==> config.mk <==
export PLATFORM = ihp-sg13g2
export DESIGN_NAME = sync_fifo_thr_flat
export DESIGN_NICKNAME = d
export VERILOG_FILES = /design/src/rtl/fifo_pkg.sv /design/src/rtl/sync_fifo_thr_if.sv /design/src/rtl/fifo_mem.sv /design/src/rtl/sync_fifo_thr.sv /design/src/flat_wrapper.sv
export SDC_FILE = /design/constraint.sdc
export NUM_CORES = 1
export LEC_CHECK = 0
export ABC_CLOCK_PERIOD_IN_PS = 1420
export BUFFER_PORTS_ARGS = -buffer_cell sg13g2_buf_2
export CORE_MARGIN = 20
export CORE_UTILIZATION = 40
export CTS_BUF_LIST = sg13g2_buf_8
export DETAILED_ROUTE_END_ITERATION = 6
export PLACE_DENSITY_LB_ADDON = 0.08
export SLEW_MARGIN = 20
export SYNTH_ARGS = -nofsm -noshare
export SYNTH_HDL_FRONTEND = slang
export SYNTH_SLANG_ARGS = --single-unit
==> constraint.sdc <==
create_clock -name clock -period 1.42 [get_ports clock]
set_input_delay 0.213 -clock clock [delete_from_list [all_inputs] [get_ports clock]]
set_output_delay 0.213 -clock clock [all_outputs]
set_load 0.05 [all_outputs]
==> src/rtl/fifo_pkg.sv <==
// Shared types and helpers for the threshold FIFO family.
// Pointer and count arithmetic live here so every FIFO variant wraps identically.
package fifo_pkg;

   typedef struct packed {
      logic ovf;
      logic unf;
   } fifo_err_t;

   function automatic int cnt_w(input int depth);
      return $clog2(depth + 1);
   endfunction

   // Wrap at depth-1 so non-power-of-two depths never index a missing entry.
   function automatic int ptr_inc(input int ptr, input int depth);
      return (ptr == depth - 1) ? 0 : ptr + 1;
   endfunction

endpackage

==> src/rtl/sync_fifo_thr_if.sv <==
// Producer/consumer handshake and status bundle for sync_fifo_thr.
// master = the side driving push/pop, slave = the FIFO itself.
interface sync_fifo_thr_if #(
   parameter int data_w = 8,
   parameter int depth  = 4
);
   localparam int cw = fifo_pkg::cnt_w(depth);

   logic              push_i;
   logic [data_w-1:0] push_data_i;
   logic              pop_i;
   logic [data_w-1:0] pop_data_o;
   logic              clr_err_i;
   logic              e_o;
   logic              f_o;
   logic              ae_o;
   logic              af_o;
   logic [cw-1:0]     count_o;
   logic              ovf_o;
   logic              unf_o;

   modport master (
      output push_i, push_data_i, pop_i, clr_err_i,
      input  pop_data_o, e_o, f_o, ae_o, af_o, count_o, ovf_o, unf_o
   );

   modport slave (
      input  push_i, push_data_i, pop_i, clr_err_i,
      output pop_data_o, e_o, f_o, ae_o, af_o, count_o, ovf_o, unf_o
   );
endinterface

==> src/rtl/fifo_mem.sv <==
// depth x data_w storage: one synchronous write port, one asynchronous read port.
module fifo_mem #(
   parameter int data_w = 8,
   parameter int depth  = 4,
   parameter int aw     = 2
) (
   input  logic              clock,
   input  logic              we,
   input  logic [aw-1:0]     waddr,
   input  logic [data_w-1:0] wdata,
   input  logic [aw-1:0]     raddr,
   output logic [data_w-1:0] rdata
);
   logic [data_w-1:0] mem [depth];

   always_ff @(posedge clock) begin
      if (we) mem[waddr] <= wdata;
   end

   assign rdata = mem[raddr];
endmodule

==> src/rtl/sync_fifo_thr.sv <==
// Synchronous FIFO with programmable almost-full/almost-empty thresholds and sticky errors.
// Define FIFO_FWFT_EN for first-word-fall-through reads; default is a registered read port.
module sync_fifo_thr
   import fifo_pkg::*;
#(
   parameter int data_w = 8,
   parameter int depth  = 4,
   parameter int af_thr = depth - 1,
   parameter int ae_thr = 1
) (
   input  logic      clock,
   input  logic      reset,
   sync_fifo_thr_if.slave bus
);
   localparam int cw = cnt_w(depth);
   localparam int pw = $clog2(depth);

   logic [pw-1:0]     wptr_q;
   logic [pw-1:0]     rptr_q;
   logic [cw-1:0]     count_q;
   logic [cw-1:0]     count_nxt;
   logic              push_acc;
   logic              pop_acc;
   fifo_err_t         err_q;
   fifo_err_t         err_nxt;
   logic              e_q;
   logic              f_q;
   logic              ae_q;
   logic              af_q;
   logic [data_w-1:0] rd_word;

   fifo_mem #(
      .data_w (data_w),
      .depth  (depth),
      .aw     (pw)
   ) u_mem (
      .clock (clock),
      .we    (push_acc),
      .waddr (wptr_q),
      .wdata (bus.push_data_i),
      .raddr (rptr_q),
      .rdata (rd_word)
   );

   // A pop on full frees a slot this cycle, so a same-cycle push may reuse it.
   always_comb begin
      push_acc  = bus.push_i && (!f_q || bus.pop_i);
      pop_acc   = bus.pop_i && !e_q;
      count_nxt = count_q;
      unique case ({push_acc, pop_acc})
         2'b10:   count_nxt = count_q + cw'(1);
         2'b01:   count_nxt = count_q - cw'(1);
         default: count_nxt = count_q;
      endcase
      err_nxt.ovf = (err_q.ovf && !bus.clr_err_i) || (bus.push_i && !push_acc);
      err_nxt.unf = (err_q.unf && !bus.clr_err_i) || (bus.pop_i && !pop_acc);
   end

   always_ff @(posedge clock) begin
      if (reset) begin
         wptr_q  <= '0;
         rptr_q  <= '0;
         count_q <= '0;
         err_q   <= '0;
         e_q     <= 1'b1;
         f_q     <= 1'b0;
         ae_q    <= 1'b1;
         af_q    <= 1'b0;
      end else begin
         if (push_acc) wptr_q <= pw'(ptr_inc(int'(wptr_q), depth));
         if (pop_acc)  rptr_q <= pw'(ptr_inc(int'(rptr_q), depth));
         count_q <= count_nxt;
         err_q   <= err_nxt;
         // Flags come from the next count so they line up with count_o.
         e_q     <= (count_nxt == '0);
         f_q     <= (count_nxt == cw'(depth));
         ae_q    <= (count_nxt <= cw'(ae_thr));
         af_q    <= (count_nxt >= cw'(af_thr));
      end
   end

`ifdef FIFO_FWFT_EN
   assign bus.pop_data_o = rd_word;
`else
   logic [data_w-1:0] rd_q;

   always_ff @(posedge clock) begin
      if (reset)        rd_q <= '0;
      else if (pop_acc) rd_q <= rd_word;
   end

   assign bus.pop_data_o = rd_q;
`endif

   assign bus.e_o     = e_q;
   assign bus.f_o     = f_q;
   assign bus.ae_o    = ae_q;
   assign bus.af_o    = af_q;
   assign bus.count_o = count_q;
   assign bus.ovf_o   = err_q.ovf;
   assign bus.unf_o   = err_q.unf;
endmodule

==> src/flat_wrapper.sv <==
// flat-port wrapper written by rule: the top's interface ports become plain ports
module sync_fifo_thr_flat import fifo_pkg::*;
#(
   parameter int data_w = 8,
   parameter int depth  = 4,
   parameter int af_thr = depth - 1,
   parameter int ae_thr = 1
)
  (clock, reset, bus_push_i, bus_push_data_i, bus_pop_i, bus_clr_err_i, bus_pop_data_o, bus_e_o, bus_f_o, bus_ae_o, bus_af_o, bus_count_o, bus_ovf_o, bus_unf_o);
  sync_fifo_thr_if #(.data_w(data_w), .depth(depth)) bus_i ();
  input  logic clock;
  input  logic reset;
  input wire logic [$bits(bus_i.push_i)-1:0] bus_push_i;
  input wire logic [$bits(bus_i.push_data_i)-1:0] bus_push_data_i;
  input wire logic [$bits(bus_i.pop_i)-1:0] bus_pop_i;
  input wire logic [$bits(bus_i.clr_err_i)-1:0] bus_clr_err_i;
  output wire logic [$bits(bus_i.pop_data_o)-1:0] bus_pop_data_o;
  output wire logic [$bits(bus_i.e_o)-1:0] bus_e_o;
  output wire logic [$bits(bus_i.f_o)-1:0] bus_f_o;
  output wire logic [$bits(bus_i.ae_o)-1:0] bus_ae_o;
  output wire logic [$bits(bus_i.af_o)-1:0] bus_af_o;
  output wire logic [$bits(bus_i.count_o)-1:0] bus_count_o;
  output wire logic [$bits(bus_i.ovf_o)-1:0] bus_ovf_o;
  output wire logic [$bits(bus_i.unf_o)-1:0] bus_unf_o;
  assign bus_i.push_i = bus_push_i;
  assign bus_i.push_data_i = bus_push_data_i;
  assign bus_i.pop_i = bus_pop_i;
  assign bus_i.clr_err_i = bus_clr_err_i;
  assign bus_pop_data_o = bus_i.pop_data_o;
  assign bus_e_o = bus_i.e_o;
  assign bus_f_o = bus_i.f_o;
  assign bus_ae_o = bus_i.ae_o;
  assign bus_af_o = bus_i.af_o;
  assign bus_count_o = bus_i.count_o;
  assign bus_ovf_o = bus_i.ovf_o;
  assign bus_unf_o = bus_i.unf_o;
  sync_fifo_thr #(.data_w(data_w), .depth(depth), .af_thr(af_thr), .ae_thr(ae_thr)) u_core (.clock(clock), .reset(reset), .bus(bus_i));
endmodule
==> results of run 1 <==
-- Yosys cell counts (2+ instances only) --
cell,count,area [µm²]
dfrbpq_1,53,2600
mux2_1,34,617
nand2_1,21,152
nor2_1,12,87.1
a21oi_1,10,90.7
mux4_1,8,305
buf_1,6,43.5
a22oi_1,5,54.2
nand2b_1,5,45.4
o21ai_1,4,36.3
xor2_1,4,58.1
buf_4,3,43.5
inv_1,3,16.3
and3_1,2,25.4
buf_2,2,18.1
nand2_2,2,21.8
nand3_1,2,18.1
nand3b_1,2,25.4
nor2b_1,2,18.1
nor3_1,2,18.1
or2_1,2,18.1
xnor2_1,2,29.0
-- how the worst min path moves through the flow --
stage | to | slack [ps]
2_1_floorplan | u_core.u_mem.mem[0][0] | 300
3_3_place_gp | u_core.bus.pop_data_o[3] | 280
3_5_place_dp | u_core.bus.pop_data_o[1] | 290
4_1_cts | u_core.bus.unf_o | 190
5_1_grt | u_core.bus.unf_o | 190
6_report | u_core.bus.unf_o | 200
-- state kept, by name, indices dropped and copies added (netlist names) --
register,cells
u_core.bus.ae_o,1
u_core.bus.pop_data_o,8
u_core.bus.unf_o,1
u_core.wptr_q,2
u_core.bus.af_o,1
u_core.bus.e_o,1
u_core.bus.ovf_o,1
u_core.bus.count_o,3
u_core.rptr_q,2
u_core.bus.f_o,1
u_core.u_mem.mem,32
-- logic make-up (layout without fill, tap and decap cells) --
| kind of cell | after synthesis | count (layout) | synth area share [%] |
|---|---|---|---|
| flip-flops | 53 | 53 | 58.4 |
| buffers and inverters | 14 | 61 | 2.73 |
| multiplexers | 42 | 42 | 20.7 |
| AO/OA/AOI/OAI | 20 | 20 | 4.40 |
| other | 1 | 53 | 0.163 |
| XOR/XNOR | 6 | 6 | 1.96 |
| AND/OR/NAND/NOR | 59 | 59 | 11.6 |
-- cells in the final DEF, fill, tap and decap left out, types with 8 or more instances in the layout --
master / netlist / layout
buf_8: 0 / 9
buf_2: 2 / 31
buf_1: 6 / 14
a21oi_1: 10 / 10
dfrbpq_1: 53 / 53
mux4_1: 8 / 8
mux2_1: 34 / 34
nand2_1: 21 / 21
tiehi: 1 / 53
nor2_1: 12 / 12
-- per-layer routing --
layer / vias to the layer above / track usage (%) / wire [µm]
Metal5: - / 0 / 0
Metal1: 879 / - / -
Metal2: 685 / 12.7 / 3950
Metal4: 0 / 0 / 55
Metal3: 7 / 7.17 / 2950
-- worst max-delay path, stage by stage (launching register included) --
cell,delay [ps]
dfrbpq_1,230
nand4_1,610
mux2_1,250
-- power groups by stage --
stage	clock network (mW)	logic [mW]	registers, mW
after CTS	0.859	0.613	2.63
after floorplan	0	0.413	2.68
final	0.820	0.605	2.63
after global placement	0	0.603	2.65
after global routing	0.906	0.659	2.65
after detailed placement	0	0.607	2.65
-- through the flow --
stage                     util (%)  instance area, µm²  cells
final                         49.8                5340    294
after detailed placement      47.7                5110    282
after global routing          49.8                5340    294
after CTS                     49.8                5340    294
after floorplan                  -                4820    247
after global placement        47.7                5110    282
-- cell type report --
type	instances	share of cell area [%]
multi-input cells	127	32.2
repair buffers	46	7.44
flip-flops and latches	53	48.6
clock inverters	3	0.306
tie cells	53	7.20
clock buffers	9	3.97
inverters	3	0.306
==> impl_metrics.ini, run 1 <==
[floorplan]
dieArea_mm2 = 0.0211
num_io_pins = 30
n_tap_cell = 0
die_y_um = 145
rows = 27
die_x_um = 145
core_mm2 = 0.0107
initial_utilization_pct = 41.4

[synthesis]
yosysSeqAreaShare_pct = 58.4
synth-seq-cells = 53
synth_flop_cell = dfrbpq_1
avgSynthCellArea_um2 = 22.8
synthDistinctLibCells = 31
yosysWarnings = 1
synthCells = 195
syn_area_mm2 = 0.00445

[clock_network]
path_clk_slew_ps = 30
clock_latency_ps = 170
numCtsBuffers = 9
htree_num_levels = 3
cts_hold_buf = 0
cts.sinks = 53
postCtsSetupBuffers = 0
cts_root_buf = buf_8
ctsResizeCount = 0
cts_tree = built
clockBufferDepth = 2

[worst_hold_path]
min_path_cells = 2
min_path_type = primary input to flip-flop
min-delay-start = reset

[worst_setup_path]
crit_path_max_fanout = 8
crit_arrival_ps = 1270
critPathCapture = u_core.u_mem.mem[3][4]
worstSetupEndpointType = flip-flop
startpoint = u_core.wptr_q[1]
start_kind = flip-flop
ff2ff_setup_slack_ps = 200
r2r_start = u_core.wptr_q[1]
critPathKind = flip-flop to flip-flop
r2r_end = u_core.u_mem.mem[3][4]
crit_required_ps = 1470
ff2ff_path_depth = 2

[placement]
io_buffer_count = 29
post-place-ws_ps = 40.3
dp_hpwl_mm = 5.22
place_congestion = 0.473

[drt]
drtPass1Iterations = 4
remaining_drc_errors = 0
wl_mm = 6.96
post_drt_wl_per_cell_um = 23.7
vias = 1571
ant_nets = 0
drt_iter0_drc = 52
drt-vias-per-instance = 5.34

[power_and_ir_drop]
internal-power_mw = 3.30
seq_power_share_pct = 64.8
power_switching_mw = 0.753
power_density_mw_per_mm2 = 758
p_total_mw = 4.05
p_clk_share_pct = 20.3
p_leak_nw = 363
peakVddDrop_mv = 7.52
swShare_pct = 18.6
comb_power_share_pct = 14.9

[sta]
setup-violations-final = 0
fin_crit_ps = 1220
relSlewSlack_pct = 71.2
drv_fanout = 0
finalSetupTns_ps = 0
fin_skew_ps = 1.88
finalHoldViolations = 0
rsz0062_at_grt = false
period_share_pct = 85.9
holdWs_ps = 201
finalWorstSetupSlack_ps = 200
max_freq_mhz = 820
worst_slew_pin_slew_ps = 721
drv_slew = 0

[global_routing]
antenna_found_initial = 0
grt_max_degree = 9
track_usage_pct = 4.80
grt_pass1_vias = 1733
grt_overflow = 0
grt_pass1_wl_mm = 11.3

[status]
status = finished clean

[cells_and_area]
multi_input_area_mm2 = 0.00172
diodes = 0
nNetsFinal = 306
regArea_mm2 = 0.00260
drive_above_1_share_pct = 16.0
area_growth_pct = 20.2
fill_cells = 612

[job]
max-cap-violations = 0
No activity file was read; power rests on OpenSTA's default activity.
==> run 2, diff against run 1 <==
Settings changed: SYNTH_HIERARCHICAL from default to 1.
==> impl_metrics.ini, run 2 <==
[clock_network]
clock_latency_ps = 170
clockBufferDepth = 2
cts.sinks = 53
path_clk_slew_ps = 30
cts_tree = built
postCtsSetupBuffers = 0
ctsResizeCount = 0
cts_hold_buf = 0
numCtsBuffers = 9
cts_root_buf = buf_8
htree_num_levels = 3

[placement]
post-place-ws_ps = 203
dp_hpwl_mm = 5.09
io_buffer_count = 29
place_congestion = 0.483

[sta]
relSlewSlack_pct = 89.2
fin_crit_ps = 1120
finalSetupTns_ps = 0
max_freq_mhz = 897
setup-violations-final = 0
finalHoldViolations = 0
drv_slew = 0
fin_skew_ps = 2.39
period_share_pct = 78.5
finalWorstSetupSlack_ps = 305
drv_fanout = 0
worst_slew_pin_slew_ps = 271
rsz0062_at_grt = false

[floorplan]
rows = 27
dieArea_mm2 = 0.0212
die_x_um = 146
n_tap_cell = 0
initial_utilization_pct = 41.6
num_io_pins = 30
die_y_um = 146
core_mm2 = 0.0107

[drt]
remaining_drc_errors = 0
wl_metal4_um = 25
dr.max_layer_used = Metal4
vias = 1555
wl_mm = 6.78
post_drt_wl_per_cell_um = 23.5
drt-vias-per-instance = 5.40
drt_iter0_drc = 84
ant_nets = 0
drt-metal2-wl_mm = 3.56
drtPass1Iterations = 4
wl_metal3_mm = 3.19

[synthesis]
yosysSeqAreaShare_pct = 58.2
syn_area_mm2 = 0.00446
yosysWarnings = 5
avgSynthCellArea_um2 = 23.6
synthDistinctLibCells = 31
synthCells = 189
synth_top_cell_by_area = dfrbpq_1
yosysMostFrequentCell = dfrbpq_1
synth-seq-cells = 53
ys_top_cells_by_count = dfrbpq_1 (53), mux2_1 (32), nand2_1 (18)
synth_flop_cell = dfrbpq_1
yosysTopAreaCellShare_pct = 58.2
synth.area.top_cells = dfrbpq_1 (58%), mux2_1 (13%), mux4_1 (6.8%)

[worst_hold_path]
min_path_type = primary input to flip-flop
min_path_cells = 2

[power_and_ir_drop]
peakVddDrop_mv = 3.82
power_density_mw_per_mm2 = 789
p_leak_nw = 362

[worst_setup_path]
crit_arrival_ps = 1170
ff2ff_path_depth = 7
worstSetupEndpointType = flip-flop
crit_path_max_fanout = 8
crit_required_ps = 1480
critPathKind = flip-flop to flip-flop
start_kind = flip-flop

[cells_and_area]
drive_above_1_share_pct = 16.7
largest_reg_flops = 32
fill_cells = 620
regMostFlops = u_core/u_mem/mem
area_growth_pct = 19.3
diodes = 0
final_cell_mix = dfrbpq_1 (53), tiehi (53), mux2_1 (32)
nNetsFinal = 300

[global_routing]
grt_max_degree = 9
grt_overflow = 0
grt_pass1_wl_mm = 10.8
grt_pass1_vias = 1680
track_usage_pct = 4.63
antenna_found_initial = 0

[status]
status = finished clean

[job]
max-cap-violations = 0
## run 2: per-layer routing
| metal | up-vias | GRT usage, % |
|---|---|---|
| Metal1 | 862 | - |
| Metal2 | 685 | 11.4 |
| Metal3 | 8 | 7.52 |
| Metal4 | 0 | 0 |
| Metal5 | - | 0 |
## run 2: worst max-delay path: stages, from the launching register on
cell and delay [ps]:
dfrbpq_1 210, buf_1 170, buf_1 130, xor2_1 110
a22oi_1 70, o21ai_1 90, nand2b_1 100, a21o_1 110
## run 2: worst paths after layout
check                           start                        to  slack [ps]
max             u_core/bus.count_o[0]            u_core/bus.e_o         300
min                             reset  u_core/bus.pop_data_o[3]         210
max reg2reg     u_core/bus.count_o[0]            u_core/bus.e_o         300
min reg2reg  u_core/bus.pop_data_o[6]  u_core/bus.pop_data_o[6]         300
## run 2: power by group
group	switching [mW]	total [mW]	internal, mW
clock network	0.355	0.829	0.473
registers	0.147	2.69	2.55
logic	0.315	0.681	0.366
total	0.817	4.20	3.38
## run 2: layout make-up
class | count | area, µm² | share of cell area [%]
Tie cell | 53 | 385 | 7.23
Sequential cell | 53 | 2600 | 48.8
Clock buffer | 9 | 212 | 3.99
Multi-Input combinational cell | 119 | 1680 | 31.6
Timing Repair Buffer | 47 | 405 | 7.60
Clock inverter | 3 | 16.3 | 0.307
Inverter | 4 | 29.0 | 0.545
## run 2: through the flow
stage	hold WS, ps	power (mW)	util (%)	instances	instance area [µm²]
after global routing	207	4.36	49.6	288	5320
after CTS	202	4.24	49.6	288	5320
final	205	4.20	49.6	288	5320
after global placement	286	3.40	47.5	276	5090
after floorplan	299	3.22	-	240	4830
after detailed placement	291	3.40	47.5	276	5090
## run 2: cells by family after synthesis
group | count (synthesis) | synth area share, %
muxes | 40 | 19.8
and+or+nand+nor | 49 | 9.88
other | 2 | 0.325
xor gates and xnor gates | 9 | 2.93
AOI/OAI and AO/OA | 21 | 5.00
buffers and inverters | 15 | 3.82
DFF | 53 | 58.2
==> run 3, diff against run 2 <==
Settings changed: ABC_AREA from default to 1, ABC_CLOCK_PERIOD_IN_PS 1420 to 1100.
Clock period 1.42 ns to 1.1 ns, I/O delays scaled along.
==> impl_metrics.ini, run 3 <==
[power_and_ir_drop]
p_leak_nw = 392
power_density_mw_per_mm2 = 926
seq_power_share_pct = 62.0
comb_power_share_pct = 18.0
swShare_pct = 22.1
peakVddDrop_mv = 13.0
p_clk_share_pct = 20.0
power_switching_mw = 1.18
internal-power_mw = 4.18

[global_routing]
grt_max_degree = 9
gr-usage-metal2_pct = 11.9
grt_pass1_wl_mm = 13.4
use_metal4_pct = 0
metal3_usage_pct = 9.06
track_usage_pct = 5.17
grt_pass1_vias = 2258
top_usage_layer = Metal2
grt_overflow = 0
antenna_found_initial = 0

[cells_and_area]
fill_cells = 717
drive_above_1_share_pct = 14.6
regMostFlops = u_core/u_mem/mem
largest_reg_flops = 32
regArea_mm2 = 0.00260
final_cell_mix = nand2_1 (143), tiehi (53), dfrbpq_1 (51)
nNetsFinal = 449
fin_area_mm2 = 0.00580
multi_input_area_mm2 = 0.00196
layout_commonest_cell = nand2_1
area_growth_pct = 17.0
diodes = 0

[synthesis]
yosysTopAreaCellShare_pct = 52.4
yosysWarnings = 5
synthDistinctLibCells = 24
synth-seq-cells = 53
ys_top_cells_by_count = nand2_1 (143), dfrbpq_1 (53), nand3_1 (29)
yosysMostFrequentCell = nand2_1
avgSynthCellArea_um2 = 14.7
synthCells = 338
synth_top_cell_by_area = dfrbpq_1
yosysSeqAreaShare_pct = 52.4
synth.area.top_cells = dfrbpq_1 (52%), nand2_1 (21%), nand3_1 (5.3%)
synth_flop_cell = dfrbpq_1
syn_area_mm2 = 0.00495

[floorplan]
num_io_pins = 30
dieArea_mm2 = 0.0229
die_y_um = 151
initial_utilization_pct = 42.2
n_tap_cell = 0
core_mm2 = 0.0117
die_x_um = 151
rows = 28

[worst_setup_path]
crit_arrival_ps = 1050
critPathKind = flip-flop to flip-flop
slowest_delay_ps = 210
start_kind = flip-flop
crit_path_frequent_cell = nand3_1
crit_path_max_fanout = 4
crit_required_ps = 1150
path_cells = nor2_2 > nand3_1 > nand2_1 > nand3_1 > nand3_1 > nand3_1 > nor2b_2
worstSetupEndpointType = flip-flop
crit_slowest_cell = dfrbpq_2
cpLargestDelayFamily = simple AND/OR/NAND/NOR gates
crit_buf_inv = 0

[sta]
max_freq_mhz = 1000
relSlewSlack_pct = 92.7
setup-violations-final = 0
rsz0062_at_grt = false
fin_skew_ps = 2.51
finalSetupTns_ps = 0
finalHoldViolations = 0
worst_slew_pin_slew_ps = 182
period_share_pct = 90.6
drv_fanout = 0
fin_crit_ps = 996
drv_slew = 0

[clock_network]
cts_root_buf = buf_8
cts_tree = built
cts.sinks = 53
ctsResizeCount = 0
path_clk_slew_ps = 30
cts_hold_buf = 0
clockBufferDepth = 2
postCtsSetupBuffers = 0
htree_num_levels = 3
numCtsBuffers = 9
clock_latency_ps = 170

[drt]
wl_mm = 8.33
ant_nets = 0
drtPass1Iterations = 4
drt_iter0_drc = 93
drt-vias-per-instance = 5.00
vias = 2184
post_drt_wl_per_cell_um = 19.1
remaining_drc_errors = 0

[job]
max-cap-violations = 0

[placement]
place_congestion = 0.488
dp_hpwl_mm = 6.49
place_area_mm2 = 0.00556
io_buffer_count = 29

[worst_hold_path]
min_path_type = primary input to flip-flop

[status]
status = finished clean
run 3: cell types whose count changed after synthesis, moves of 5 or more:
| cell | previous run | this run |
|---|---|---|
| o21ai_1 | 3 | 9 |
| inv_1 | 2 | 21 |
| nor2_2 | 0 | 5 |
| mux4_1 | 8 | 0 |
| nor2b_1 | 1 | 18 |
| mux2_1 | 32 | 0 |
| nand3_1 | 3 | 29 |
| nand2_1 | 18 | 143 |
| xor2_1 | 5 | 0 |
run 3: routing by layer:
layer,wire [µm],part of all wire (%)
Metal2,4230,51
Metal3,4040,48
Metal4,41,0.49
Metal5,14,0.17
run 3: power by group through the flow:
stage	clock network [mW]	logic (mW)	registers, mW
6_report	1.07	0.965	3.33
5_1_grt	1.19	1.08	3.36
4_1_cts	1.12	0.972	3.33
3_5_place_dp	0	0.968	3.36
3_3_place_gp	0	0.954	3.35
2_1_floorplan	0	0.621	3.47
run 3: stage by stage:
step	std cells	power (mW)	hold WS (ps)	setup WS (ps)	utilization, %
after global routing	437	5.63	173	15.6	49.4
after global placement	425	4.31	275	66.9	47.4
after CTS	437	5.43	172	86.1	49.3
after floorplan	389	4.09	218	69.4	-
final	437	5.37	181	104	49.4
after detailed placement	425	4.32	278	26.6	47.4
run 3: cell families after synthesis:
family | Yosys count | synth area share (%)
AND/OR/NAND/NOR | 221 | 35.2
AO/OA/AOI/OAI | 21 | 3.99
XOR/XNOR | 1 | 0.293
buffers and inverters | 40 | 7.84
other | 2 | 0.293
flip-flops | 53 | 52.4
run 3: area by class of cell:
type | count | share of cell area, %
sequential | 53 | 44.9
clock inverter | 3 | 0.282
multi-input combinational | 243 | 33.8
inverter | 26 | 2.79
timing repair buffer | 50 | 7.92
tie | 53 | 6.64
clock buffer | 9 | 3.66
run 3: worst reg2reg max path, stage delays in order, from the launching register on:
cell      delay, ps
dfrbpq_2        210
nor2_2          100
nand3_1         130
nand2_1          70
nand3_1         100
nand3_1          90
nand3_1         130
nor2b_2          60
run 3: final timing paths:
kind	start	endpoint	slack (ps)	depth (start not counted)
hold / removal	bus_push_data_i[1]	u_core/u_mem/mem[2][1]	180	3
setup / recovery	u_core/bus.e_o	u_core/bus.f_o	100	7
setup reg to reg	u_core/bus.e_o	u_core/bus.f_o	100	7
hold reg to reg	u_core/u_mem/mem[0][2]	u_core/u_mem/mem[0][2]	280	2
